Note: the PDK is modified. The flow below ran on IHP SG13G2 with a modified .lib file, in which the cells' delays, pin capacitances and power were randomly rescaled. The results are therefore not those of the original IHP SG13G2. The other PDK files (.lef, .gds, wire RC) are unchanged.

===== src/rtl/gate_scheduler_pkg.sv =====
// Shared types for the suppressor gating-window scheduler.
//   sched_state_t : sequencer state (IDLE, RUN, DRAIN), exported for debug
//   MODE_PERIODIC : starts generated from the programmed period
//   MODE_EXT      : starts generated from ext_trig rising edges
package gate_sched_pkg;

    typedef enum logic [1:0] {
        IDLE  = 2'd0,
        RUN   = 2'd1,
        DRAIN = 2'd2
    } sched_state_t;

    localparam logic MODE_PERIODIC = 1'b0;
    localparam logic MODE_EXT      = 1'b1;

endpackage


===== src/rtl/gate_scheduler_if.sv =====
// Bundle between the register file / trigger logic (master) and the
// gate scheduler (slave).
//   master drives : arm, abort, cfg_*, ext_trig
//   slave drives  : sup_start, sup_clr, sup_delay_cnt, sup_total_cnt,
//                   busy, done, win_idx, drop_cnt, dbg_state
// Handshake: there is no ready path. arm and abort are single-cycle strobes
// sampled on every rising clock edge; the scheduler always accepts them,
// ignoring arm while busy and letting abort win when both are high.
// sup_start, sup_clr and done are single-cycle registered strobes.
interface gate_scheduler_if #(
    parameter int CW = 32,
    parameter int NW = 16,
    parameter int DW = 16
);
    import gate_sched_pkg::*;

    logic          arm;
    logic          abort;
    logic          cfg_mode;
    logic [CW-1:0] cfg_delay_cnt;
    logic [CW-1:0] cfg_total_cnt;
    logic [CW-1:0] cfg_period;
    logic [NW-1:0] cfg_num_win;
    logic          ext_trig;

    logic          sup_start;
    logic          sup_clr;
    logic [CW-1:0] sup_delay_cnt;
    logic [CW-1:0] sup_total_cnt;
    logic          busy;
    logic          done;
    logic [NW-1:0] win_idx;
    logic [DW-1:0] drop_cnt;
    sched_state_t  dbg_state;

    modport master (
        output arm, abort, cfg_mode, cfg_delay_cnt, cfg_total_cnt,
               cfg_period, cfg_num_win, ext_trig,
        input  sup_start, sup_clr, sup_delay_cnt, sup_total_cnt,
               busy, done, win_idx, drop_cnt, dbg_state
    );

    modport slave (
        input  arm, abort, cfg_mode, cfg_delay_cnt, cfg_total_cnt,
               cfg_period, cfg_num_win, ext_trig,
        output sup_start, sup_clr, sup_delay_cnt, sup_total_cnt,
               busy, done, win_idx, drop_cnt, dbg_state
    );

endinterface


===== src/rtl/gate_scheduler_timer.sv =====
// sched_timer: loadable down-counter that saturates at zero.
//   clk, rst_n  : clock, asynchronous active-low reset
//   load_i      : load load_val_i this cycle (takes priority over counting)
//   load_val_i  : value to load
//   val_o       : current count
//   zero_o      : count is zero
//   le1_o       : count is zero or one
module sched_timer #(
    parameter int CW = 32
) (
    input  logic          clk,
    input  logic          rst_n,
    input  logic          load_i,
    input  logic [CW-1:0] load_val_i,
    output logic [CW-1:0] val_o,
    output logic          zero_o,
    output logic          le1_o
);

    logic [CW-1:0] cnt_q;
    logic [CW-1:0] cnt_d;

    always_comb begin
        cnt_d = cnt_q;
        if (load_i) begin
            cnt_d = load_val_i;
        end else if (cnt_q != '0) begin
            cnt_d = cnt_q - 1'b1;
        end
    end

    always_ff @(posedge clk or negedge rst_n) begin
        if (!rst_n) begin
            cnt_q <= '0;
        end else begin
            cnt_q <= cnt_d;
        end
    end

    assign val_o  = cnt_q;
    assign zero_o = (cnt_q == '0);
    assign le1_o  = (cnt_q <= CW'(1));

endmodule


===== src/rtl/gate_scheduler.sv =====
// gate_scheduler: sequences sup_start pulses for one suppressor instance,
// either periodically for a programmed number of windows or from rising
// edges of ext_trig with hold-off and drop counting.
//   clk, rst_n : clock, asynchronous active-low reset
//   bus        : gate_scheduler_if slave modport (config/strobes in,
//                suppressor drive, status and debug state out)
// All outputs are registered.
module gate_scheduler
    import gate_sched_pkg::*;
#(
    parameter int CW = 32,
    parameter int NW = 16,
    parameter int DW = 16
) (
    input  logic             clk,
    input  logic             rst_n,
    gate_scheduler_if.slave  bus
);

    sched_state_t  state_q,     state_d;
    logic          sup_start_q, sup_start_d;
    logic          sup_clr_q,   sup_clr_d;
    logic          done_q,      done_d;
    logic          busy_q,      busy_d;
    logic [CW-1:0] delay_q,     delay_d;
    logic [CW-1:0] total_q,     total_d;
    logic [CW-1:0] peff_q,      peff_d;
    logic          mode_q,      mode_d;
    logic [NW-1:0] num_win_q,   num_win_d;
    logic [NW-1:0] win_idx_q,   win_idx_d;
    logic [DW-1:0] drop_q,      drop_d;
    logic          trig_prev_q;

    logic          trig_edge;
    logic          start_w;
    logic          win_load,    per_load;
    logic [CW-1:0] win_load_val, per_load_val;
    logic [CW-1:0] win_val,     per_val;
    logic          win_zero,    per_zero;
    logic          win_le1,     per_le1;
    logic          unused_timer;

    // win_rem: remaining cycles of the current suppressor window.
    sched_timer #(.CW(CW)) u_win_timer (
        .clk        (clk),
        .rst_n      (rst_n),
        .load_i     (win_load),
        .load_val_i (win_load_val),
        .val_o      (win_val),
        .zero_o     (win_zero),
        .le1_o      (win_le1)
    );

    // Periodic spacing between starts.
    sched_timer #(.CW(CW)) u_per_timer (
        .clk        (clk),
        .rst_n      (rst_n),
        .load_i     (per_load),
        .load_val_i (per_load_val),
        .val_o      (per_val),
        .zero_o     (per_zero),
        .le1_o      (per_le1)
    );

    assign unused_timer = ^{win_val, per_val, win_zero, per_zero};

    assign trig_edge = bus.ext_trig & ~trig_prev_q;

    always_comb begin
        state_d      = state_q;
        sup_start_d  = 1'b0;
        sup_clr_d    = 1'b0;
        done_d       = 1'b0;
        delay_d      = delay_q;
        total_d      = total_q;
        peff_d       = peff_q;
        mode_d       = mode_q;
        num_win_d    = num_win_q;
        win_idx_d    = win_idx_q;
        drop_d       = drop_q;
        start_w      = 1'b0;
        win_load     = 1'b0;
        win_load_val = '0;
        per_load     = 1'b0;
        per_load_val = '0;

        if (bus.abort) begin
            // Abort outranks everything, including a same-cycle arm.
            sup_clr_d = 1'b1;
            state_d   = IDLE;
            win_load  = 1'b1;
            per_load  = 1'b1;
        end else begin
            unique case (state_q)
                IDLE: begin
                    if (bus.arm) begin
                        delay_d   = bus.cfg_delay_cnt;
                        total_d   = bus.cfg_total_cnt;
                        // Starts never come closer than one window apart.
                        peff_d    = (bus.cfg_period > bus.cfg_total_cnt) ?
                                    bus.cfg_period : bus.cfg_total_cnt;
                        mode_d    = bus.cfg_mode;
                        num_win_d = bus.cfg_num_win;
                        win_idx_d = '0;
                        drop_d    = '0;
                        win_load  = 1'b1;
                        if (bus.cfg_total_cnt == '0) begin
                            done_d = 1'b1;
                        end else if (bus.cfg_mode == MODE_PERIODIC) begin
                            start_w = 1'b1;
                        end else begin
                            state_d = RUN;
                        end
                    end
                end
                RUN: begin
                    if (mode_q == MODE_PERIODIC) begin
                        if (per_le1) start_w = 1'b1;
                    end else if (trig_edge) begin
                        // win_rem <= 1 lets the next start land on the
                        // suppressor's last active cycle.
                        if (win_le1) begin
                            start_w = 1'b1;
                        end else if (drop_q != '1) begin
                            drop_d = drop_q + 1'b1;
                        end
                    end
                end
                DRAIN: begin
                    if (win_le1) begin
                        done_d  = 1'b1;
                        state_d = IDLE;
                    end
                end
                default: state_d = IDLE;
            endcase

            if (start_w) begin
                sup_start_d  = 1'b1;
                win_load     = 1'b1;
                win_load_val = total_d;
                per_load     = 1'b1;
                per_load_val = peff_d;
                win_idx_d    = win_idx_d + 1'b1;
                state_d      = (num_win_d != '0 && win_idx_d == num_win_d) ?
                               DRAIN : RUN;
            end
        end
    end

    assign busy_d = (state_d != IDLE);

    always_ff @(posedge clk or negedge rst_n) begin
        if (!rst_n) begin
            state_q     <= IDLE;
            sup_start_q <= 1'b0;
            sup_clr_q   <= 1'b0;
            done_q      <= 1'b0;
            busy_q      <= 1'b0;
            delay_q     <= '0;
            total_q     <= '0;
            peff_q      <= '0;
            mode_q      <= MODE_PERIODIC;
            num_win_q   <= '0;
            win_idx_q   <= '0;
            drop_q      <= '0;
            trig_prev_q <= 1'b0;
        end else begin
            state_q     <= state_d;
            sup_start_q <= sup_start_d;
            sup_clr_q   <= sup_clr_d;
            done_q      <= done_d;
            busy_q      <= busy_d;
            delay_q     <= delay_d;
            total_q     <= total_d;
            peff_q      <= peff_d;
            mode_q      <= mode_d;
            num_win_q   <= num_win_d;
            win_idx_q   <= win_idx_d;
            drop_q      <= drop_d;
            trig_prev_q <= bus.ext_trig;
        end
    end

    assign bus.sup_start     = sup_start_q;
    assign bus.sup_clr       = sup_clr_q;
    assign bus.sup_delay_cnt = delay_q;
    assign bus.sup_total_cnt = total_q;
    assign bus.busy          = busy_q;
    assign bus.done          = done_q;
    assign bus.win_idx       = win_idx_q;
    assign bus.drop_cnt      = drop_q;
    assign bus.dbg_state     = state_q;

endmodule

===== src/flat_wrapper.sv =====
// flat-port wrapper written by rule: the top's interface ports become plain ports
module gate_scheduler_flat import gate_sched_pkg::*;
#(
    parameter int CW = 32,
    parameter int NW = 16,
    parameter int DW = 16
)
  (clk, rst_n, bus_arm, bus_abort, bus_cfg_mode, bus_cfg_delay_cnt, bus_cfg_total_cnt, bus_cfg_period, bus_cfg_num_win, bus_ext_trig, bus_sup_start, bus_sup_clr, bus_sup_delay_cnt, bus_sup_total_cnt, bus_busy, bus_done, bus_win_idx, bus_drop_cnt, bus_dbg_state);
  gate_scheduler_if #(.CW(CW), .NW(NW), .DW(DW)) bus_i ();
  input  logic clk;
  input  logic rst_n;
  input wire logic [$bits(bus_i.arm)-1:0] bus_arm;
  input wire logic [$bits(bus_i.abort)-1:0] bus_abort;
  input wire logic [$bits(bus_i.cfg_mode)-1:0] bus_cfg_mode;
  input wire logic [$bits(bus_i.cfg_delay_cnt)-1:0] bus_cfg_delay_cnt;
  input wire logic [$bits(bus_i.cfg_total_cnt)-1:0] bus_cfg_total_cnt;
  input wire logic [$bits(bus_i.cfg_period)-1:0] bus_cfg_period;
  input wire logic [$bits(bus_i.cfg_num_win)-1:0] bus_cfg_num_win;
  input wire logic [$bits(bus_i.ext_trig)-1:0] bus_ext_trig;
  output wire logic [$bits(bus_i.sup_start)-1:0] bus_sup_start;
  output wire logic [$bits(bus_i.sup_clr)-1:0] bus_sup_clr;
  output wire logic [$bits(bus_i.sup_delay_cnt)-1:0] bus_sup_delay_cnt;
  output wire logic [$bits(bus_i.sup_total_cnt)-1:0] bus_sup_total_cnt;
  output wire logic [$bits(bus_i.busy)-1:0] bus_busy;
  output wire logic [$bits(bus_i.done)-1:0] bus_done;
  output wire logic [$bits(bus_i.win_idx)-1:0] bus_win_idx;
  output wire logic [$bits(bus_i.drop_cnt)-1:0] bus_drop_cnt;
  output wire logic [$bits(bus_i.dbg_state)-1:0] bus_dbg_state;
  assign bus_i.arm = bus_arm;
  assign bus_i.abort = bus_abort;
  assign bus_i.cfg_mode = bus_cfg_mode;
  assign bus_i.cfg_delay_cnt = bus_cfg_delay_cnt;
  assign bus_i.cfg_total_cnt = bus_cfg_total_cnt;
  assign bus_i.cfg_period = bus_cfg_period;
  assign bus_i.cfg_num_win = bus_cfg_num_win;
  assign bus_i.ext_trig = bus_ext_trig;
  assign bus_sup_start = bus_i.sup_start;
  assign bus_sup_clr = bus_i.sup_clr;
  assign bus_sup_delay_cnt = bus_i.sup_delay_cnt;
  assign bus_sup_total_cnt = bus_i.sup_total_cnt;
  assign bus_busy = bus_i.busy;
  assign bus_done = bus_i.done;
  assign bus_win_idx = bus_i.win_idx;
  assign bus_drop_cnt = bus_i.drop_cnt;
  assign bus_dbg_state = bus_i.dbg_state;
  gate_scheduler #(.CW(CW), .NW(NW), .DW(DW)) u_core (.clk(clk), .rst_n(rst_n), .bus(bus_i));
endmodule

===== config.mk =====
export PLATFORM = ihp-sg13g2
export DESIGN_NAME = gate_scheduler_flat
export DESIGN_NICKNAME = d
export VERILOG_FILES = /design/src/rtl/gate_scheduler_pkg.sv /design/src/rtl/gate_scheduler_if.sv /design/src/rtl/gate_scheduler_timer.sv /design/src/rtl/gate_scheduler.sv /design/src/flat_wrapper.sv
export SDC_FILE = /design/constraint.sdc
export NUM_CORES = 1
export LEC_CHECK = 0
export BUFFER_PORTS_ARGS = -buffer_cell sg13g2_buf_2
export CAP_MARGIN = 10
export CORE_AREA = 18 18 215 257
export DETAILED_ROUTE_END_ITERATION = 8
export DIE_AREA = 0 0 233 275
export LIB_FILES = /design/modified/sg13g2_stdcell_typ_1p20V_25C.lib
export PLACE_DENSITY = 0.78
export SLEW_MARGIN = 20
export SYNTH_ARGS = -nofsm -noshare
export SYNTH_HDL_FRONTEND = slang
export SYNTH_HIERARCHICAL = 1
export SYNTH_SLANG_ARGS = --single-unit

===== constraint.sdc =====
create_clock -name clk -period 7.6 [get_ports clk]
set_input_delay 0.76 -clock clk [delete_from_list [all_inputs] [get_ports clk]]
set_output_delay 0.76 -clock clk [all_outputs]
set_load 0.05 [all_outputs]

===== ihp-sg13g2_excerpts/config.mk =====
# Some lines of ihp-sg13g2/config.mk
# A value set with ?= is a default, which the design's own settings replace.
export DONT_USE_CELLS += \
sg13g2_lgcp_1 \
sg13g2_sighold \
sg13g2_slgcp_1 \
sg13g2_dfrbp_2
export IO_PLACER_V ?= Metal2
export IO_PLACER_H ?= Metal3
export MIN_ROUTING_LAYER    ?= Metal2
export MAX_ROUTING_LAYER    ?= Metal5

===== ihp-sg13g2_excerpts/tech.lef =====
# Some lines of ihp-sg13g2/lef/sg13g2_tech.lef
LAYER Metal1
  TYPE ROUTING ;
  DIRECTION HORIZONTAL ;
  PITCH 0.42 ;
  WIDTH 0.16 ;
END Metal1
LAYER Metal2
  TYPE ROUTING ;
  DIRECTION VERTICAL ;
  PITCH 0.48 ;
  WIDTH 0.20 ;
END Metal2
LAYER Metal3
  TYPE ROUTING ;
  DIRECTION HORIZONTAL ;
  PITCH 0.42 ;
  WIDTH 0.20 ;
END Metal3
LAYER Metal4
  TYPE ROUTING ;
  DIRECTION VERTICAL ;
  PITCH 0.48 ;
  WIDTH 0.20 ;
END Metal4
LAYER Metal5
  TYPE ROUTING ;
  DIRECTION HORIZONTAL ;
  PITCH 0.42 ;
  WIDTH 0.20 ;
END Metal5
# Some lines of ihp-sg13g2/lef/sg13g2_stdcell.lef
SITE CoreSite
  CLASS CORE ;
  SIZE 0.48 BY 3.78 ;
END CoreSite

===== ihp-sg13g2_excerpts/setRC.tcl =====
# Some lines of ihp-sg13g2/setRC.tcl
# kohm/um and pF/um, for estimates until the routed wires are extracted.
set_layer_rc -layer Metal2 -resistance 2.53519E-03 -capacitance 1.69121E-04
set_layer_rc -layer Metal3 -resistance 1.54329E-03 -capacitance 1.82832E-04
set_layer_rc -layer Metal4 -resistance 6.31424E-04 -capacitance 1.66454E-04
set_layer_rc -layer Metal5 -resistance 6.84051E-04 -capacitance 8.57431E-05
set_wire_rc -signal -resistance 2.07259E-03 -capacitance 1.73072E-04
set_wire_rc -clock -resistance 2.48603E-03 -capacitance 1.44812E-04

===== ihp-sg13g2_excerpts/modified/cells.lib =====
/* modified .lib (not the original values) */
/* Excerpt of the modified library that the flow read. Cells: for some kinds of gate, the type with
   the most total area after synthesis of run 1. Some cells of the worst setup path after layout of
   run 1 are included. Delay tables are given for some arcs of that path, cut to the rows and
   columns near its slews and loads. Of an arc's conditions, only those that set its delay on the
   path are kept. Further tables are examples, with their first few index points only. Everything
   else is left out. */
/* /design/modified/sg13g2_stdcell_typ_1p20V_25C.lib (modified) */
library (sg13g2_stdcell_typ_1p20V_25C) {
  delay_model : table_lookup;
  capacitive_load_unit (1,pf);
  leakage_power_unit : "1pW";
  time_unit : "1ns";
  voltage_unit : "1V";
  input_threshold_pct_fall : 50;
  input_threshold_pct_rise : 50;
  nom_voltage : 1.2;
  output_threshold_pct_fall : 50;
  output_threshold_pct_rise : 50;
  slew_lower_threshold_pct_fall : 20;
  slew_lower_threshold_pct_rise : 20;
  slew_upper_threshold_pct_fall : 80;
  slew_upper_threshold_pct_rise : 80;
  power_lut_template (POWER_7x7ds1) {
    variable_1 : input_transition_time;
    variable_2 : total_output_net_capacitance;
  }
  lu_table_template (TIMING_DELAY_7x7ds1) {
    variable_1 : input_net_transition;
    variable_2 : total_output_net_capacitance;
  }
  power_lut_template (passive_POWER_7x1ds1) {
    variable_1 : input_transition_time;
  }
  cell (sg13g2_a21oi_1) {
    area : 9.072;
    cell_leakage_power : 119.056;
    pin (Y) {
      direction : "output";
      function : "!((A1*A2)+B1)";
      max_capacitance : 0.3;
    }
    pin (A1) {
      direction : "input";
      capacitance : 0.00280295;
    }
    pin (A2) {
      direction : "input";
      capacitance : 0.00283603;
    }
    pin (B1) {
      direction : "input";
      capacitance : 0.00267681;
    }
  }
  cell (sg13g2_a22oi_1) {
    area : 10.8486;
    pin (Y) {
      direction : "output";
      function : "!((A1*A2)+(B1*B2))";
      max_capacitance : 0.3;
      timing () {
        related_pin : "A2";
        timing_sense : negative_unate;
        timing_type : combinational;
        when : "(A1 * B1)";
        cell_fall (TIMING_DELAY_7x7ds1) {
          index_1 ("0.0966, 0.174, 0.3294");
          index_2 ("0.001, 0.0234, 0.039");
          values ( \
            "0.116285, 0.267412, 0.363029", \
            "0.146682, 0.315749, 0.414863", \
            "0.190116, 0.395684, 0.50612" \
          );
        }
      }
    }
    pin (A1) {
      direction : "input";
      capacitance : 0.00288636;
    }
    pin (A2) {
      direction : "input";
      capacitance : 0.00287899;
    }
    pin (B1) {
      direction : "input";
      capacitance : 0.00282522;
    }
    pin (B2) {
      direction : "input";
      capacitance : 0.00280431;
    }
  }
  cell (sg13g2_and2_1) {
    area : 9.072;
    cell_leakage_power : 184.397;
    pin (X) {
      direction : "output";
      function : "(A*B)";
      max_capacitance : 0.3;
      timing () {
        related_pin : "A";
        timing_sense : positive_unate;
        timing_type : combinational;
        cell_rise (TIMING_DELAY_7x7ds1) {
          index_1 ("0.0186, 0.0966");
          index_2 ("0.001, 0.0234, 0.039");
          values ( \
            "0.0682864, 0.139134, 0.184149", \
            "0.101442, 0.173292, 0.218228" \
          );
        }
      }
    }
    pin (A) {
      direction : "input";
      capacitance : 0.00223745;
    }
    pin (B) {
      direction : "input";
      capacitance : 0.00223179;
    }
  }
  cell (sg13g2_buf_1) {
    area : 7.2576;
    pin (X) {
      direction : "output";
      function : "A";
      max_capacitance : 0.3;
      timing () {
        related_pin : "A";
        timing_sense : positive_unate;
        timing_type : combinational;
        cell_fall (TIMING_DELAY_7x7ds1) {
          index_1 ("0.0186, 0.0966, 0.174, 0.3294");
          index_2 ("0.001, 0.0234, 0.039");
          values ( \
            "0.0769395, 0.157521, 0.20845", \
            "0.124803, 0.207519, 0.258544", \
            "0.153915, 0.238657, 0.289842", \
            "0.193779, 0.2841, 0.335146" \
          );
        }
      }
    }
    pin (A) {
      direction : "input";
      capacitance : 0.00187861;
    }
  }
  cell (sg13g2_buf_4) {
    area : 14.5152;
    cell_leakage_power : 317.113;
    pin (X) {
      direction : "output";
      function : "A";
      max_capacitance : 1.2;
    }
    pin (A) {
      direction : "input";
      capacitance : 0.00307278;
    }
  }
  cell (sg13g2_dfrbpq_1) {
    area : 48.9888;
    cell_leakage_power : 546.252;
    pin (Q) {
      direction : "output";
      function : "IQ";
      max_capacitance : 0.3;
      timing () {
        related_pin : "CLK";
        timing_sense : non_unate;
        timing_type : rising_edge;
        cell_fall (TIMING_DELAY_7x7ds1) {
          index_1 ("0.0186, 0.0966");
          index_2 ("0.001, 0.0234");
          values ( \
            "0.178971, 0.242577", \
            "0.222597, 0.286349" \
          );
        }
      }
    }
    pin (CLK) {
      direction : "input";
      capacitance : 0.0026312;
      internal_power () {
        rise_power (passive_POWER_7x1ds1) {
          index_1 ("0.0186, 0.0966, 0.174");
          values ( \
            "0.0104945, 0.0101275, 0.0101526" \
          );
        }
      }
    }
    pin (D) {
      direction : "input";
      capacitance : 0.00134864;
    }
    pin (RESET_B) {
      direction : "input";
      capacitance : 0.00483233;
    }
    ff (IQ,IQN) {
      clear : "RESET_B'";
      clocked_on : "CLK";
      next_state : "D";
    }
  }
  cell (sg13g2_inv_1) {
    area : 5.4432;
    cell_leakage_power : 69.3035;
    pin (Y) {
      direction : "output";
      function : "!(A)";
      max_capacitance : 0.3;
      timing () {
        related_pin : "A";
        timing_sense : negative_unate;
        timing_type : combinational;
        cell_fall (TIMING_DELAY_7x7ds1) {
          index_1 ("0.174, 0.3294");
          index_2 ("0.001, 0.0234, 0.039");
          values ( \
            "0.0685532, 0.206577, 0.266794", \
            "0.0869966, 0.275862, 0.353543" \
          );
        }
      }
    }
    pin (A) {
      direction : "input";
      capacitance : 0.00255203;
    }
  }
  cell (sg13g2_mux2_1) {
    area : 18.144;
    cell_leakage_power : 342.411;
    pin (X) {
      direction : "output";
      function : "(!S*A0)+(S*A1)";
      max_capacitance : 0.3;
      timing () {
        related_pin : "A0";
        timing_sense : positive_unate;
        timing_type : combinational;
        cell_rise (TIMING_DELAY_7x7ds1) {
          index_1 ("0.0186, 0.0966");
          index_2 ("0.001, 0.0234, 0.039");
          values ( \
            "0.118977, 0.225328, 0.292176", \
            "0.172459, 0.279311, 0.346305" \
          );
        }
      }
      internal_power () {
        related_pin : "S";
        rise_power (POWER_7x7ds1) {
          index_1 ("0.0186, 0.0966");
          index_2 ("0.001, 0.0234, 0.039");
          values ( \
            "0.00925831, 0.00964652, 0.00967457", \
            "0.00916514, 0.00953366, 0.00959323" \
          );
        }
      }
    }
    pin (A0) {
      direction : "input";
      capacitance : 0.00286397;
    }
    pin (A1) {
      direction : "input";
      capacitance : 0.00297115;
    }
    pin (S) {
      direction : "input";
      capacitance : 0.00520182;
    }
  }
  cell (sg13g2_nand2_1) {
    area : 7.2576;
    cell_leakage_power : 104.807;
    pin (Y) {
      direction : "output";
      function : "!(A*B)";
      max_capacitance : 0.3;
    }
    pin (A) {
      direction : "input";
      capacitance : 0.00279935;
    }
    pin (B) {
      direction : "input";
      capacitance : 0.00288878;
    }
  }
  cell (sg13g2_nand3_1) {
    area : 9.072;
    pin (Y) {
      direction : "output";
      function : "!(A*B*C)";
      max_capacitance : 0.3;
      timing () {
        related_pin : "A";
        timing_sense : negative_unate;
        timing_type : combinational;
        cell_fall (TIMING_DELAY_7x7ds1) {
          index_1 ("0.174, 0.3294");
          index_2 ("0.001, 0.0234, 0.039");
          values ( \
            "0.121599, 0.358307, 0.493839", \
            "0.153567, 0.441914, 0.590896" \
          );
        }
      }
    }
    pin (A) {
      direction : "input";
      capacitance : 0.00279338;
    }
    pin (B) {
      direction : "input";
      capacitance : 0.00291921;
    }
    pin (C) {
      direction : "input";
      capacitance : 0.00288979;
    }
  }
  cell (sg13g2_nor4_1) {
    area : 10.8864;
    cell_leakage_power : 173.586;
    pin (Y) {
      direction : "output";
      function : "!(A+B+C+D)";
      max_capacitance : 0.3;
      timing () {
        related_pin : "B";
        timing_sense : negative_unate;
        timing_type : combinational;
        cell_rise (TIMING_DELAY_7x7ds1) {
          index_1 ("0.0186, 0.0966");
          index_2 ("0.001, 0.0234");
          values ( \
            "0.148704, 0.506273", \
            "0.182287, 0.541503" \
          );
        }
      }
    }
    pin (A) {
      direction : "input";
      capacitance : 0.00221019;
    }
    pin (B) {
      direction : "input";
      capacitance : 0.00222222;
    }
    pin (C) {
      direction : "input";
      capacitance : 0.00219952;
    }
    pin (D) {
      direction : "input";
      capacitance : 0.00209612;
    }
  }
  cell (sg13g2_o21ai_1) {
    area : 9.072;
    cell_leakage_power : 132.972;
    pin (Y) {
      direction : "output";
      function : "!((A1+A2)*B1)";
      max_capacitance : 0.3;
      timing () {
        related_pin : "A1";
        timing_sense : negative_unate;
        timing_type : combinational;
        cell_rise (TIMING_DELAY_7x7ds1) {
          index_1 ("0.0186, 0.0966");
          index_2 ("0.001, 0.0234");
          values ( \
            "0.102267, 0.342149", \
            "0.145883, 0.391729" \
          );
        }
      }
      internal_power () {
        related_pin : "B1";
        rise_power (POWER_7x7ds1) {
          index_1 ("0.0186, 0.0966, 0.174");
          index_2 ("0.001, 0.0234");
          values ( \
            "0.00108747, 0.00141724", \
            "0.000988987, 0.00126568", \
            "0.0010842, 0.0011728" \
          );
        }
      }
    }
    pin (A1) {
      direction : "input";
      capacitance : 0.00252866;
    }
    pin (A2) {
      direction : "input";
      capacitance : 0.00250545;
    }
    pin (B1) {
      direction : "input";
      capacitance : 0.00240722;
    }
  }
  cell (sg13g2_or4_1) {
    area : 14.5152;
    cell_leakage_power : 145.208;
    pin (X) {
      direction : "output";
      function : "(A+B+C+D)";
      max_capacitance : 0.3;
      timing () {
        related_pin : "A";
        timing_sense : positive_unate;
        timing_type : combinational;
        cell_rise (TIMING_DELAY_7x7ds1) {
          index_1 ("0.0186, 0.0966, 0.174");
          index_2 ("0.001, 0.0234");
          values ( \
            "0.10065, 0.204415", \
            "0.164839, 0.268376", \
            "0.209195, 0.314572" \
          );
        }
      }
    }
    pin (A) {
      direction : "input";
      capacitance : 0.00201852;
    }
    pin (B) {
      direction : "input";
      capacitance : 0.00194778;
    }
    pin (C) {
      direction : "input";
      capacitance : 0.00192222;
    }
    pin (D) {
      direction : "input";
      capacitance : 0.00185819;
    }
  }
  cell (sg13g2_xnor2_1) {
    area : 14.5152;
    cell_leakage_power : 352.528;
    pin (Y) {
      direction : "output";
      function : "!(A^B)";
      max_capacitance : 0.3;
      timing () {
        related_pin : "A";
        timing_sense : non_unate;
        timing_type : combinational;
        cell_rise (TIMING_DELAY_7x7ds1) {
          index_1 ("0.0186, 0.0966, 0.174");
          index_2 ("0.001, 0.0234, 0.039");
          values ( \
            "0.0848579, 0.290807, 0.431101", \
            "0.127823, 0.340989, 0.481851", \
            "0.154514, 0.384333, 0.526411" \
          );
        }
      }
    }
    pin (A) {
      direction : "input";
      capacitance : 0.00505961;
    }
    pin (B) {
      direction : "input";
      capacitance : 0.00457948;
    }
  }
}

Results with the modified .lib:
; ---- The excerpt's cells in the synthesized netlist of run 1
[synth_cells_by_type]
columns = lib_cell, n, total_area_um2
row1 = dfrbpq_1, 216, 10581.6
row2 = mux2_1, 84, 1524.1
row3 = o21ai_1, 168, 1524.1
row4 = nand2_1, 170, 1233.8
row5 = a21oi_1, 124, 1124.9
row6 = a22oi_1, 55, 596.7
row7 = buf_4, 34, 493.5
row8 = xnor2_1, 33, 479.0
row9 = and2_1, 52, 471.7
row10 = buf_1, 62, 450.0
row11 = inv_1, 75, 408.2
row12 = nor4_1, 37, 402.8
row13 = nand3_1, 31, 281.2
row14 = or4_1, 17, 246.8
row15 = types not in the excerpt (23), 452, 5396.0
row16 = total, 1610, 25214.5

; ---- Cell delays on the worst setup path of the routed design of run 1
; Loads are pin plus wire capacitance. Wire resistance can move a delay away from a plain table lookup.
[layout_launch]
path_type = register to register
launch_clock_arrival_ns = 0.4505
[layout_arcs]
columns = lib_cell, arc, edges, input_wire_delay_ns, input_transition_ns, fanout, load_cap_pF, cell_delay_ns, out_arrival_ns
row1 = dfrbpq_1, CLK to Q, rise to fall, 0.0000, 0.0413, 5, 0.0232, 0.2544, 0.7049
row2 = nor4_1, B to Y, fall to rise, 0.0003, 0.0897, 3, 0.0116, 0.3492, 1.0544
row3 = nand3_1, A to Y, rise to fall, 0.0002, 0.3290, 3, 0.0117, 0.2905, 1.3451
row4 = nor4_2, C to Y, fall to rise, 0.0002, 0.2322, 5, 0.0227, 0.3746, 1.7198
row5 = nand2_1, B to Y, rise to fall, 0.0001, 0.3414, 4, 0.0139, 0.2606, 1.9805
row6 = nor4_1, C to Y, fall to rise, 0.0000, 0.2006, 4, 0.0230, 0.5604, 2.5409
row7 = nand4_1, D to Y, rise to fall, 0.0007, 0.5769, 1, 0.0038, 0.2961, 2.8377
row8 = a21oi_1, A2 to Y, fall to rise, 0.0000, 0.1735, 6, 0.0229, 0.3612, 3.1990
row9 = inv_1, A to Y, rise to fall, 0.0004, 0.3205, 6, 0.0302, 0.3054, 3.5048
row10 = nand2_2, A to Y, fall to rise, 0.0003, 0.2185, 5, 0.0208, 0.1504, 3.6555
row11 = nand2_1, B to Y, rise to fall, 0.0001, 0.1218, 7, 0.0342, 0.3123, 3.9679
row12 = buf_1, A to X, fall to fall, 0.0006, 0.3180, 6, 0.0254, 0.2873, 4.2558
row13 = buf_1, A to X, fall to fall, 0.0003, 0.1287, 6, 0.0231, 0.2192, 4.4753
row14 = buf_1, A to X, fall to fall, 0.0005, 0.1158, 8, 0.0346, 0.2515, 4.7273
row15 = buf_1, A to X, fall to fall, 0.0007, 0.1649, 8, 0.0337, 0.2682, 4.9963
row16 = a21oi_1, B1 to Y, fall to rise, 0.0009, 0.1617, 1, 0.0061, 0.1793, 5.1764
row17 = a22oi_1, A2 to Y, rise to fall, 0.0000, 0.1425, 1, 0.0061, 0.1712, 5.3477
row18 = nand2b_1, B to Y, fall to rise, 0.0001, 0.1248, 1, 0.0031, 0.0931, 5.4409
[layout_path_end]
arrival_ns = 5.4409
t_required_ns = 7.9041
setup_slack_ns = 2.4632

Results with the modified .lib:
==> impl_metrics.tcl, run 1 <==
set metrics [dict create \
    core-area_um2 46010 \
    ant_nets 0 \
    yosysUniqueCellTypes 37 \
    via_count 12974 \
    synth_top_cell_by_area "dfrbpq_1" \
    required_ps 7900 \
    powerDensity_nw_per_um2 113.9 \
    antenna_found_initial 0 \
    final_net_count 1985 \
    place.gp.congestion 0.5697 \
    rrSetupSlack_ps 2460 \
    stdcell_count 1866 \
    clk_latency_ps 450 \
    grt_remaining_overflow 0 \
    initial_core_util_pct 54.81 \
    cts_resized 0 \
    diodes 0 \
    crit_slowest_cell "nor4_1" \
    timing.final.crit_share_pct 67.59 \
    wl_metal3_um 26110 \
    worstSetupPathType "flop to flop" \
    outcome "completed" \
    firstDrtPassIters 5 \
    yosysTopAreaCellShare_pct 41.97 \
    via_per_inst 6.953 \
    cts_root_buf "buf_8" \
    p_total_uw 3168 \
    rows 62 \
    min_path_type "flop to flop" \
    synth-seq-cells 216 \
    cp_cell_sequence "nor4_1 -> nand3_1 -> nor4_2 -> nand2_1 -> nor4_1 -> nand4_1 -> a21oi_1 -> inv_1 -> nand2_2 -> nand2_1 -> buf_1 -> buf_1 -> buf_1 -> buf_1 -> a21oi_1 -> a22oi_1 -> nand2b_1" \
    wl_um 57890 \
    hp-start "u_core/peff_q[31]" \
    critPathLaunchType "flop" \
    wl_metal2_um 28410 \
    cts_buffers 32 \
    grt_use_total_pct 11.53 \
    drv_fanout 0 \
    numPortBuffers 219 \
    slew_violations 0 \
    clk_pin_slew_ps 40 \
    synth_area_um2 25220 \
    layout_min_cycle_time_ps 5137 \
    final_cell_area_um2 27820 \
    tap_cells 0 \
    drt-initial-drc-count 1097 \
    drive_above_1_share_pct 16.61 \
    max-vdd-ir-drop_uv 2052 \
    finClkSkew_ps 7.604 \
    grt_pass1_vias 12394 \
    metal4_length_um 3370 \
    dp_cells 1833 \
    dieWidth_um 233 \
    clock-sinks 216 \
    post_dp_cell_area_um2 26430 \
    die_h_um 275 \
    drc 0 \
    crit_fanout 8 \
    yosys_most_used_dff "dfrbpq_1" \
    min_delay_path_depth 2 \
    reg2reg_from "u_core/u_win_timer/val_o[16]" \
    syn_inst 1610 \
    static-leakage-power_uw 1.876 \
    synth.area.top_cells "dfrbpq_1, mux2_1, o21ai_1" \
    r2r_end "u_core/u_win_timer/val_o[9]" \
    worstMarginPinSlew_ps 576.9 \
    rr_worst_depth 17 \
    crit_top_cell "buf_1" \
    ys_warn_count 6 \
    synth_nets 1728 \
    cts_buffer_depth 3 \
    max_stage_delay_ps 560 \
    dp_hpwl_um 45690 \
    min_to "u_core/peff_q[31]" \
    ctsHtreeMaxLevel 2 \
    slew_headroom_pct 76.99 \
    cap_violations 0 \
    rsz0062_at_grt "false" \
    grt_max_degree 9 \
    max_freq_ghz 0.1947 \
    place_ws_ps 2570 \
    synth-seq-area-share_pct 41.97 \
    hold_viol_final 0 \
    syn2layout_area_growth_pct 10.33 \
    cp_top_family "simple AND/OR/NAND/NOR gates" \
    finalSetupViolCount 0 \
    critPathBufInv 5 \
    hold_buffers 0 \
    avgSynthCellArea_um2 15.66 \
    worst_slack_ps 2463 \
    dieArea_um2 64080 \
    cp-startpoint "u_core/u_win_timer/val_o[16]" \
    cp-end-kind "flop" \
    cts_tree "done" \
    fin_setup_tns_ps 0 \
    grt_pass1_wl_um 88060 \
    cts_setup_buffers 0 \
    wl_per_cell_um 31.02 \
    cp.arrival_ps 5440 \
    io_pins 220 \
]
[tightest hold or removal path: stages (launching register included)]
cell and delay, ps:
dfrbpq_1 210, nand2_1 50, o21ai_1 60
[how the worst max path moves through the flow]
| stage | slack [ps] | to | depth (start not counted) |
|---|---|---|---|
| 6_report | 2460 | u_core/u_win_timer/val_o[9] | 17 |
| 5_1_grt | 1840 | u_core/u_win_timer/val_o[9] | 17 |
| 4_1_cts | 2520 | u_core/u_win_timer/val_o[9] | 17 |
| 3_5_place_dp | 2570 | u_core/u_win_timer/val_o[9] | 17 |
| 3_3_place_gp | 2890 | u_core/u_win_timer/val_o[9] | 17 |
| 2_1_floorplan | 4090 | u_core/u_per_timer/val_o[10] | 14 |
[cells in the mapped netlist, types with 5 or more instances]
library cell and n:
or4_1 17, or2_1 13, a21oi_2 29, nor4_1 37, and3_1 8, buf_1 62, or3_1 14, nand4_1 18
nor2b_1 41, o21ai_1 168, nor2_1 55, nor3_2 5, a21oi_1 124, nor3_1 33, buf_16 5, nand2_1 170
buf_4 34, and2_1 52, dfrbpq_1 216, mux2_1 84, a221oi_1 48, nand2b_1 61, nand3b_1 11, xnor2_1 33
buf_8 18, a21o_1 9, and4_1 6, inv_1 75, buf_2 39, nand3_1 31, nor4_2 14, a22oi_1 55
xor2_1 16
[logic make-up (layout without fill, tap and decap cells)]
logic type	count (synthesis)	count (layout)	synth area share, %
and+or+nand+nor	593	593	22.00
AOI/OAI and AO/OA	433	433	17.76
DFF	216	216	41.97
buffers and inverters	235	491	9.405
muxes	84	84	6.045
xor gates and xnor gates	49	49	2.821
[area by class of cell]
cell class / instances / area (um2)
Clock buffer: 33 / 1388
Timing Repair Buffer: 381 / 3164
Inverter: 77 / 422.8
Multi-Input combinational cell: 1159 / 12260
Sequential cell: 216 / 10580
Fill cell: 2379 / 18190
[power breakdown]
part / internal [uW] / total, uW / switching [uW]
Sequential: 1670 / 1750 / 81.9
Clock: 411 / 714 / 301
Combinational: 235 / 703 / 468
[routing by layer]
metal,track usage [%],vias up,share of wire (%)
Metal1,-,6329,-
Metal2,28.63,6144,49
Metal3,18.01,501,45
Metal4,0.6472,0,5.8
Metal5,0,-,0
[placed cells by master (no fill, tap or decap)]
cell type | netlist | final
o21ai_1 | 168 | 168
or4_2 | 1 | 1
a221oi_1 | 48 | 48
dfrbpq_1 | 216 | 216
nand2_2 | 3 | 3
nand2b_1 | 61 | 61
nor2_1 | 55 | 55
inv_1 | 75 | 75
nor2_2 | 3 | 3
xnor2_1 | 33 | 33
mux2_1 | 84 | 84
nand2_1 | 170 | 170
nor4_2 | 14 | 14
buf_16 | 5 | 28
buf_2 | 39 | 220
a21o_1 | 9 | 9
buf_8 | 18 | 5
nand3_1 | 31 | 31
or3_1 | 14 | 14
nand4_1 | 18 | 18
or2_1 | 13 | 13
a21oi_1 | 124 | 124
and3_1 | 8 | 8
nor4_1 | 37 | 37
inv_2 | 2 | 2
or4_1 | 17 | 17
and4_1 | 6 | 6
buf_1 | 62 | 161
a21oi_2 | 29 | 29
a22oi_1 | 55 | 55
nor3_1 | 33 | 33
nor3_2 | 5 | 5
nand3b_1 | 11 | 11
xor2_1 | 16 | 16
and2_1 | 52 | 52
nor2b_1 | 41 | 41
[state kept, by name, summed over array words and instances, names as in the netlist]
signal	flops
u_core/bus.sup_total_cnt	32
u_core/peff_q	32
u_core/bus.drop_cnt	16
u_core/u_per_timer/val_o	32
u_core/bus.win_idx	16
u_core/u_win_timer/val_o	32
u_core/bus.sup_start	1
u_core/bus.sup_delay_cnt	32
u_core/bus.busy	1
u_core/num_win_q	16
u_core/bus.sup_clr	1
u_core/bus.dbg_state	2
u_core/bus.done	1
u_core/trig_prev_q	1
u_core/mode_q	1
[metrics by stage]
step	hold WS, ps	util [%]
6_report	369.2	60.47
5_1_grt	404.3	60.47
4_1_cts	374.7	60.47
3_5_place_dp	359.2	57.45
3_3_place_gp	344.3	57.45
2_1_floorplan	331.2	-
Note: power is estimated with default switching activity, not from simulation.
==> run 2: changes to the inputs <==
- clock period: 7.6 -> 5.1 ns (I/O delays scaled with it)
Results with the modified .lib:
==> run 2 against run 1 <==
Compared with the run above: total power up 49%; routed wire length up 0.53%; worst setup slack got worse by 1800 ps; clock power increased by 50%; register-to-register slack lost 1800 ps; count of clock-buffer cells in the layout stayed put; critical endpoint is now u_core/u_per_timer/val_o[18]; largest cell class unchanged; highest routed layer is now Metal5.
==> impl_metrics.tcl, run 2 (synthesis results as in run 1) <==
set metrics [dict create \
    ctsHtreeMaxLevel 2 \
    min_path_type "input pin to flop" \
    fin_setup_tns_ps 0 \
    max_freq_ghz 0.2249 \
    finalSetupViolCount 0 \
    antenna_found_initial 0 \
    dp_hpwl_um 46090 \
    tap_cells 0 \
    core-area_um2 46010 \
    initial_core_util_pct 54.81 \
    cts_root_buf "buf_8" \
    critPathLaunchType "flop" \
    layout_commonest_cell "buf_2" \
    layout_common_cells "buf_2, dfrbpq_1, nand2_1" \
    cp.arrival_ps 4720 \
    powerDensity_nw_per_um2 169.8 \
    cp-startpoint "u_core/u_win_timer/val_o[16]" \
    max-vdd-ir-drop_uv 3150 \
    finClkSkew_ps 10.82 \
    hold_buffers 0 \
    drv_fanout 0 \
    grt_pass1_wl_um 88010 \
    via_per_inst 6.987 \
    layout_min_cycle_time_ps 4446 \
    outcome "completed" \
    wl_per_cell_um 31.09 \
    worstSetupPathType "flop to flop" \
    p_total_uw 4731 \
    drive_above_1_share_pct 16.61 \
    cts_setup_buffers 0 \
    slew_headroom_pct 76.01 \
    required_ps 5380 \
    via_count 13079 \
    numPortBuffers 219 \
    timing.final.crit_share_pct 87.17 \
    syn2layout_area_growth_pct 10.51 \
    io_pins 220 \
    clock-sinks 216 \
    clk_latency_ps 450 \
    cap_violations 0 \
    dieArea_um2 64080 \
    wl_um 58200 \
    slew_violations 0 \
    hold_viol_final 0 \
    n_fill_cell 2368 \
    rsz0062_at_grt "false" \
    grt_pass1_vias 12392 \
    crit_fanout 7 \
    ant_nets 0 \
    final_net_count 1991 \
    reg2reg_from "u_core/u_win_timer/val_o[16]" \
    cts_buffer_depth 3 \
    grt_remaining_overflow 0 \
    grt_use_total_pct 11.53 \
    grt_max_degree 9 \
    static-leakage-power_uw 1.878 \
    cts_tree "done" \
    die_h_um 275 \
    place.gp.congestion 0.5738 \
    dieWidth_um 233 \
    drc 0 \
    cts_resized 0 \
    cts_buffers 32 \
    clk_pin_slew_ps 40 \
    hp-start "bus_ext_trig" \
    worstMarginPinSlew_ps 601.6 \
    cp-end-kind "flop" \
    firstDrtPassIters 5 \
    diodes 0 \
    drt-initial-drc-count 969 \
    rows 62 \
]
-- run 2: cell types whose count changed in the layout (fill, tap and decap cells not counted) --
cell	previous run	this run
buf_2	220	221
buf_1	161	166
-- run 2: per-layer routing --
metal	wire length, um	GRT usage (%)	part of all wire (%)	vias up
Metal1	-	-	-	6342
Metal3	26180	17.97	45	543
Metal5	54	0	0.093	-
Metal4	3335	0.3573	5.7	6
Metal2	28630	28.96	49	6188
-- run 2: through the flow --
stage,hold WS [ps],cell area (um2),utilization (%),setup WS [ps],instances
global route,205.7,27870,60.56,131.3,1872
CTS,215.8,27870,60.56,723.7,1872
floorplan,331.2,25220,-,1593,1610
global placement,346.8,26480,57.55,1076,1839
detailed placement,365.4,26480,57.55,790.8,1839
finish,229.6,27870,60.56,654.2,1872
-- run 2: cell type report --
| type | instances | area, um2 | share of cell area [%] |
|---|---|---|---|
| clock buffers | 33 | 1388 | 4.981 |
| inverters | 77 | 422.8 | 1.517 |
| multi-input cells | 1159 | 12260 | 44.01 |
| flip-flops and latches | 216 | 10580 | 37.97 |
| repair buffers | 387 | 3210 | 11.52 |
-- run 2: final timing paths --
check / end / slack [ps] / cells past startpoint
hold reg to reg: u_core/peff_q[31] / 380 / 2
min in group asynchronous: u_core/bus.sup_total_cnt[21] / 670 / 2
max in group asynchronous: u_core/peff_q[10] / 3120 / 5
hold / removal: u_core/trig_prev_q / 230 / 1
setup reg to reg: u_core/u_per_timer/val_o[18] / 650 / 16
setup / recovery: u_core/u_per_timer/val_o[18] / 650 / 16
-- run 2: critical path: stages (launching register included) --
cell and delay [ps]:
dfrbpq_1 240, nor4_1 330, nand3_1 330, nor4_2 340, nand2_1 250, nor4_1 580
nand4_1 320, a21oi_1 230, inv_1 240, nand2_2 150, nand2_1 120, buf_2 210
buf_1 200, buf_1 220, a221oi_1 190, inv_1 100, a221oi_1 220
-- run 2: where the power goes --
part           total, uW  switching (uW)  internal, uW
Clock               1070             458           613
Sequential          2610             123          2490
Combinational       1050             698           350
==> run 3: changes to the inputs <==
- ABC_AREA: unset -> 1
- CORE_AREA: 18 18 215 257 -> 18 18 209 249
- DIE_AREA: 0 0 233 275 -> 0 0 227 267
Results with the modified .lib:
==> run 3 against run 2 <==
Compared with the run above: cell area fell by 1.5%; core utilization rose by 3.0 points; critical endpoint is now u_core/u_per_timer/val_o[10]; sequential power fell by 3%; non-clock buffer count fell by 10; total power fell by 7.2%; combinational power fell by 26%; global-route usage rose by 0.23 points; critical path depth rose by 6; register-to-register slack improved by 760 ps.
==> impl_metrics.tcl, run 3 <==
set metrics [dict create \
    cts_buffer_depth 3 \
    final_net_count 2232 \
    synth_area_um2 23590 \
    fin_setup_tns_ps 0 \
    layout_common_cells "nor2_1, nand2_1, inv_1" \
    tap_cells 0 \
    crit_fanout 8 \
    drc 0 \
    cts_resized 0 \
    grt_pass1_wl_um 85150 \
    place.gp.congestion 0.5975 \
    rows 60 \
    dieArea_um2 60610 \
    ctsHtreeMaxLevel 2 \
    worstSetupPathType "input pin to flop" \
    drive_above_1_share_pct 14.77 \
    diodes 0 \
    dp_hpwl_um 45410 \
    metal3_usage_pct 16.88 \
    clock-sinks 216 \
    numPortBuffers 219 \
    grt_remaining_overflow 0 \
    core-area_um2 43220 \
    antenna_found_initial 0 \
    cp-end-kind "flop" \
    via_count 13430 \
    max_freq_ghz 0.2680 \
    cts_tree "done" \
    clk_latency_ps 460 \
    layout_min_cycle_time_ps 3732 \
    switchingPower_uw 1083 \
    seq_power_share_pct 57.9 \
    max-vdd-ir-drop_uv 3186 \
    die_h_um 267 \
    powerDensity_nw_per_um2 159.8 \
    wl_per_cell_um 26.36 \
    syn2layout_area_growth_pct 16.40 \
    ant_nets 0 \
    via_per_inst 6.356 \
    grt_use_total_pct 11.76 \
    rsz0062_at_grt "false" \
    post_dp_cell_area_um2 26070 \
    combPwrFrac_pct 17.8 \
    finalSetupViolCount 0 \
    wl_um 55690 \
    syn_inst 1783 \
    p_int_uw 3304 \
    slew_headroom_pct 80.70 \
    io_pins 220 \
    multi_input_area_um2 10980 \
    stdcell_count 2113 \
    drt-initial-drc-count 1029 \
    cp.arrival_ps 4010 \
    grt_util_metal2_pct 30.21 \
    p_clk_share_pct 24.3 \
    dp_cells 2080 \
    hold_buffers 0 \
    finClkSkew_ps 10.73 \
    firstDrtPassIters 5 \
    timing.final.crit_share_pct 73.17 \
    grt_pass1_vias 12634 \
    min_path_type "input pin to flop" \
    outcome "completed" \
    ys_warn_count 6 \
    cts_setup_buffers 0 \
    static-leakage-power_uw 1.608 \
    cts_buffers 32 \
    initial_core_util_pct 54.58 \
    n_fill_cell 2294 \
    grt_busiest_layer "Metal2" \
    critPathLaunchType "input pin" \
    metal4_usage_pct 1.433 \
    final_cell_area_um2 27460 \
    dieWidth_um 227 \
    synth_nets 1901 \
    layout_commonest_cell "nor2_1" \
    grt_max_degree 9 \
    cts_root_buf "buf_8" \
    required_ps 5380 \
    fin_util_pct 63.54 \
    cap_violations 0 \
    hold_viol_final 0 \
    slew_violations 0 \
    avgSynthCellArea_um2 13.23 \
    final-seq-area_um2 10580 \
    clk_pin_slew_ps 40 \
    drv_fanout 0 \
    p_sw_share_pct 24.67 \
    worstMarginPinSlew_ps 483.8 \
]
## run 3: path summary, 6_finish.rpt
| kind | depth (start not counted) | end | from | slack (ps) |
|---|---|---|---|---|
| max | 22 | u_core/u_per_timer/val_o[10] | bus_cfg_total_cnt[15] | 1370 |
| min | 1 | u_core/trig_prev_q | bus_ext_trig | 190 |
| max reg2reg | 23 | u_core/bus.busy | u_core/u_per_timer/val_o[25] | 1410 |
| min reg2reg | 2 | u_core/peff_q[6] | u_core/peff_q[6] | 370 |
| max in group asynchronous | 6 | u_core/bus.sup_delay_cnt[16] | rst_n | 3020 |
| min in group asynchronous | 1 | u_core/u_win_timer/val_o[30] | rst_n | 450 |
## run 3: final cells by class
class	instances	share of cell area, %
multi-input combinational	1238	40.00
sequential	216	38.53
timing repair buffer	377	11.41
clock buffer	33	5.055
inverter	249	5.002
## run 3: power groups by stage
| stage | sequential, uW | clock (uW) | combinational [uW] |
|---|---|---|---|
| 3_5_place_dp | 2560 | 0 | 771 |
| 5_1_grt | 2560 | 1130 | 859 |
| 3_3_place_gp | 2560 | 0 | 756 |
| 2_1_floorplan | 2710 | 0 | 352 |
| 4_1_cts | 2540 | 1070 | 777 |
| 6_report | 2540 | 1070 | 781 |
## run 3: routing by layer
metal | vias to the layer above | routed length [um]
Metal3 | 655 | 22670
Metal4 | 7 | 4834
Metal1 | 6554 | -
Metal2 | 6214 | 28170
Metal5 | - | 12
## run 3: through the flow
step                setup slack, ps  hold WS, ps  total power [uW]
CTS                            1456        165.0              4385
finish                         1368        188.5              4389
floorplan                      2224        336.6              3062
global placement               1039        352.5              3312
detailed placement             1034        357.9              3335
global route                  983.3        141.2              4547
## run 3: worst max-delay path: stages
cell	delay, ps
buf_2	90
inv_1	100
nor2_1	80
nor4_1	290
nand4_1	320
nor2_1	190
nor2b_1	190
nor4_1	70
nor2b_1	90
nor2b_1	60
nor2b_1	80
nor2b_1	70
nor2_1	340
buf_1	290
buf_1	220
buf_1	250
nor2_1	110
inv_1	70
nand2_1	120
a21oi_1	170
inv_1	90
a221oi_1	230
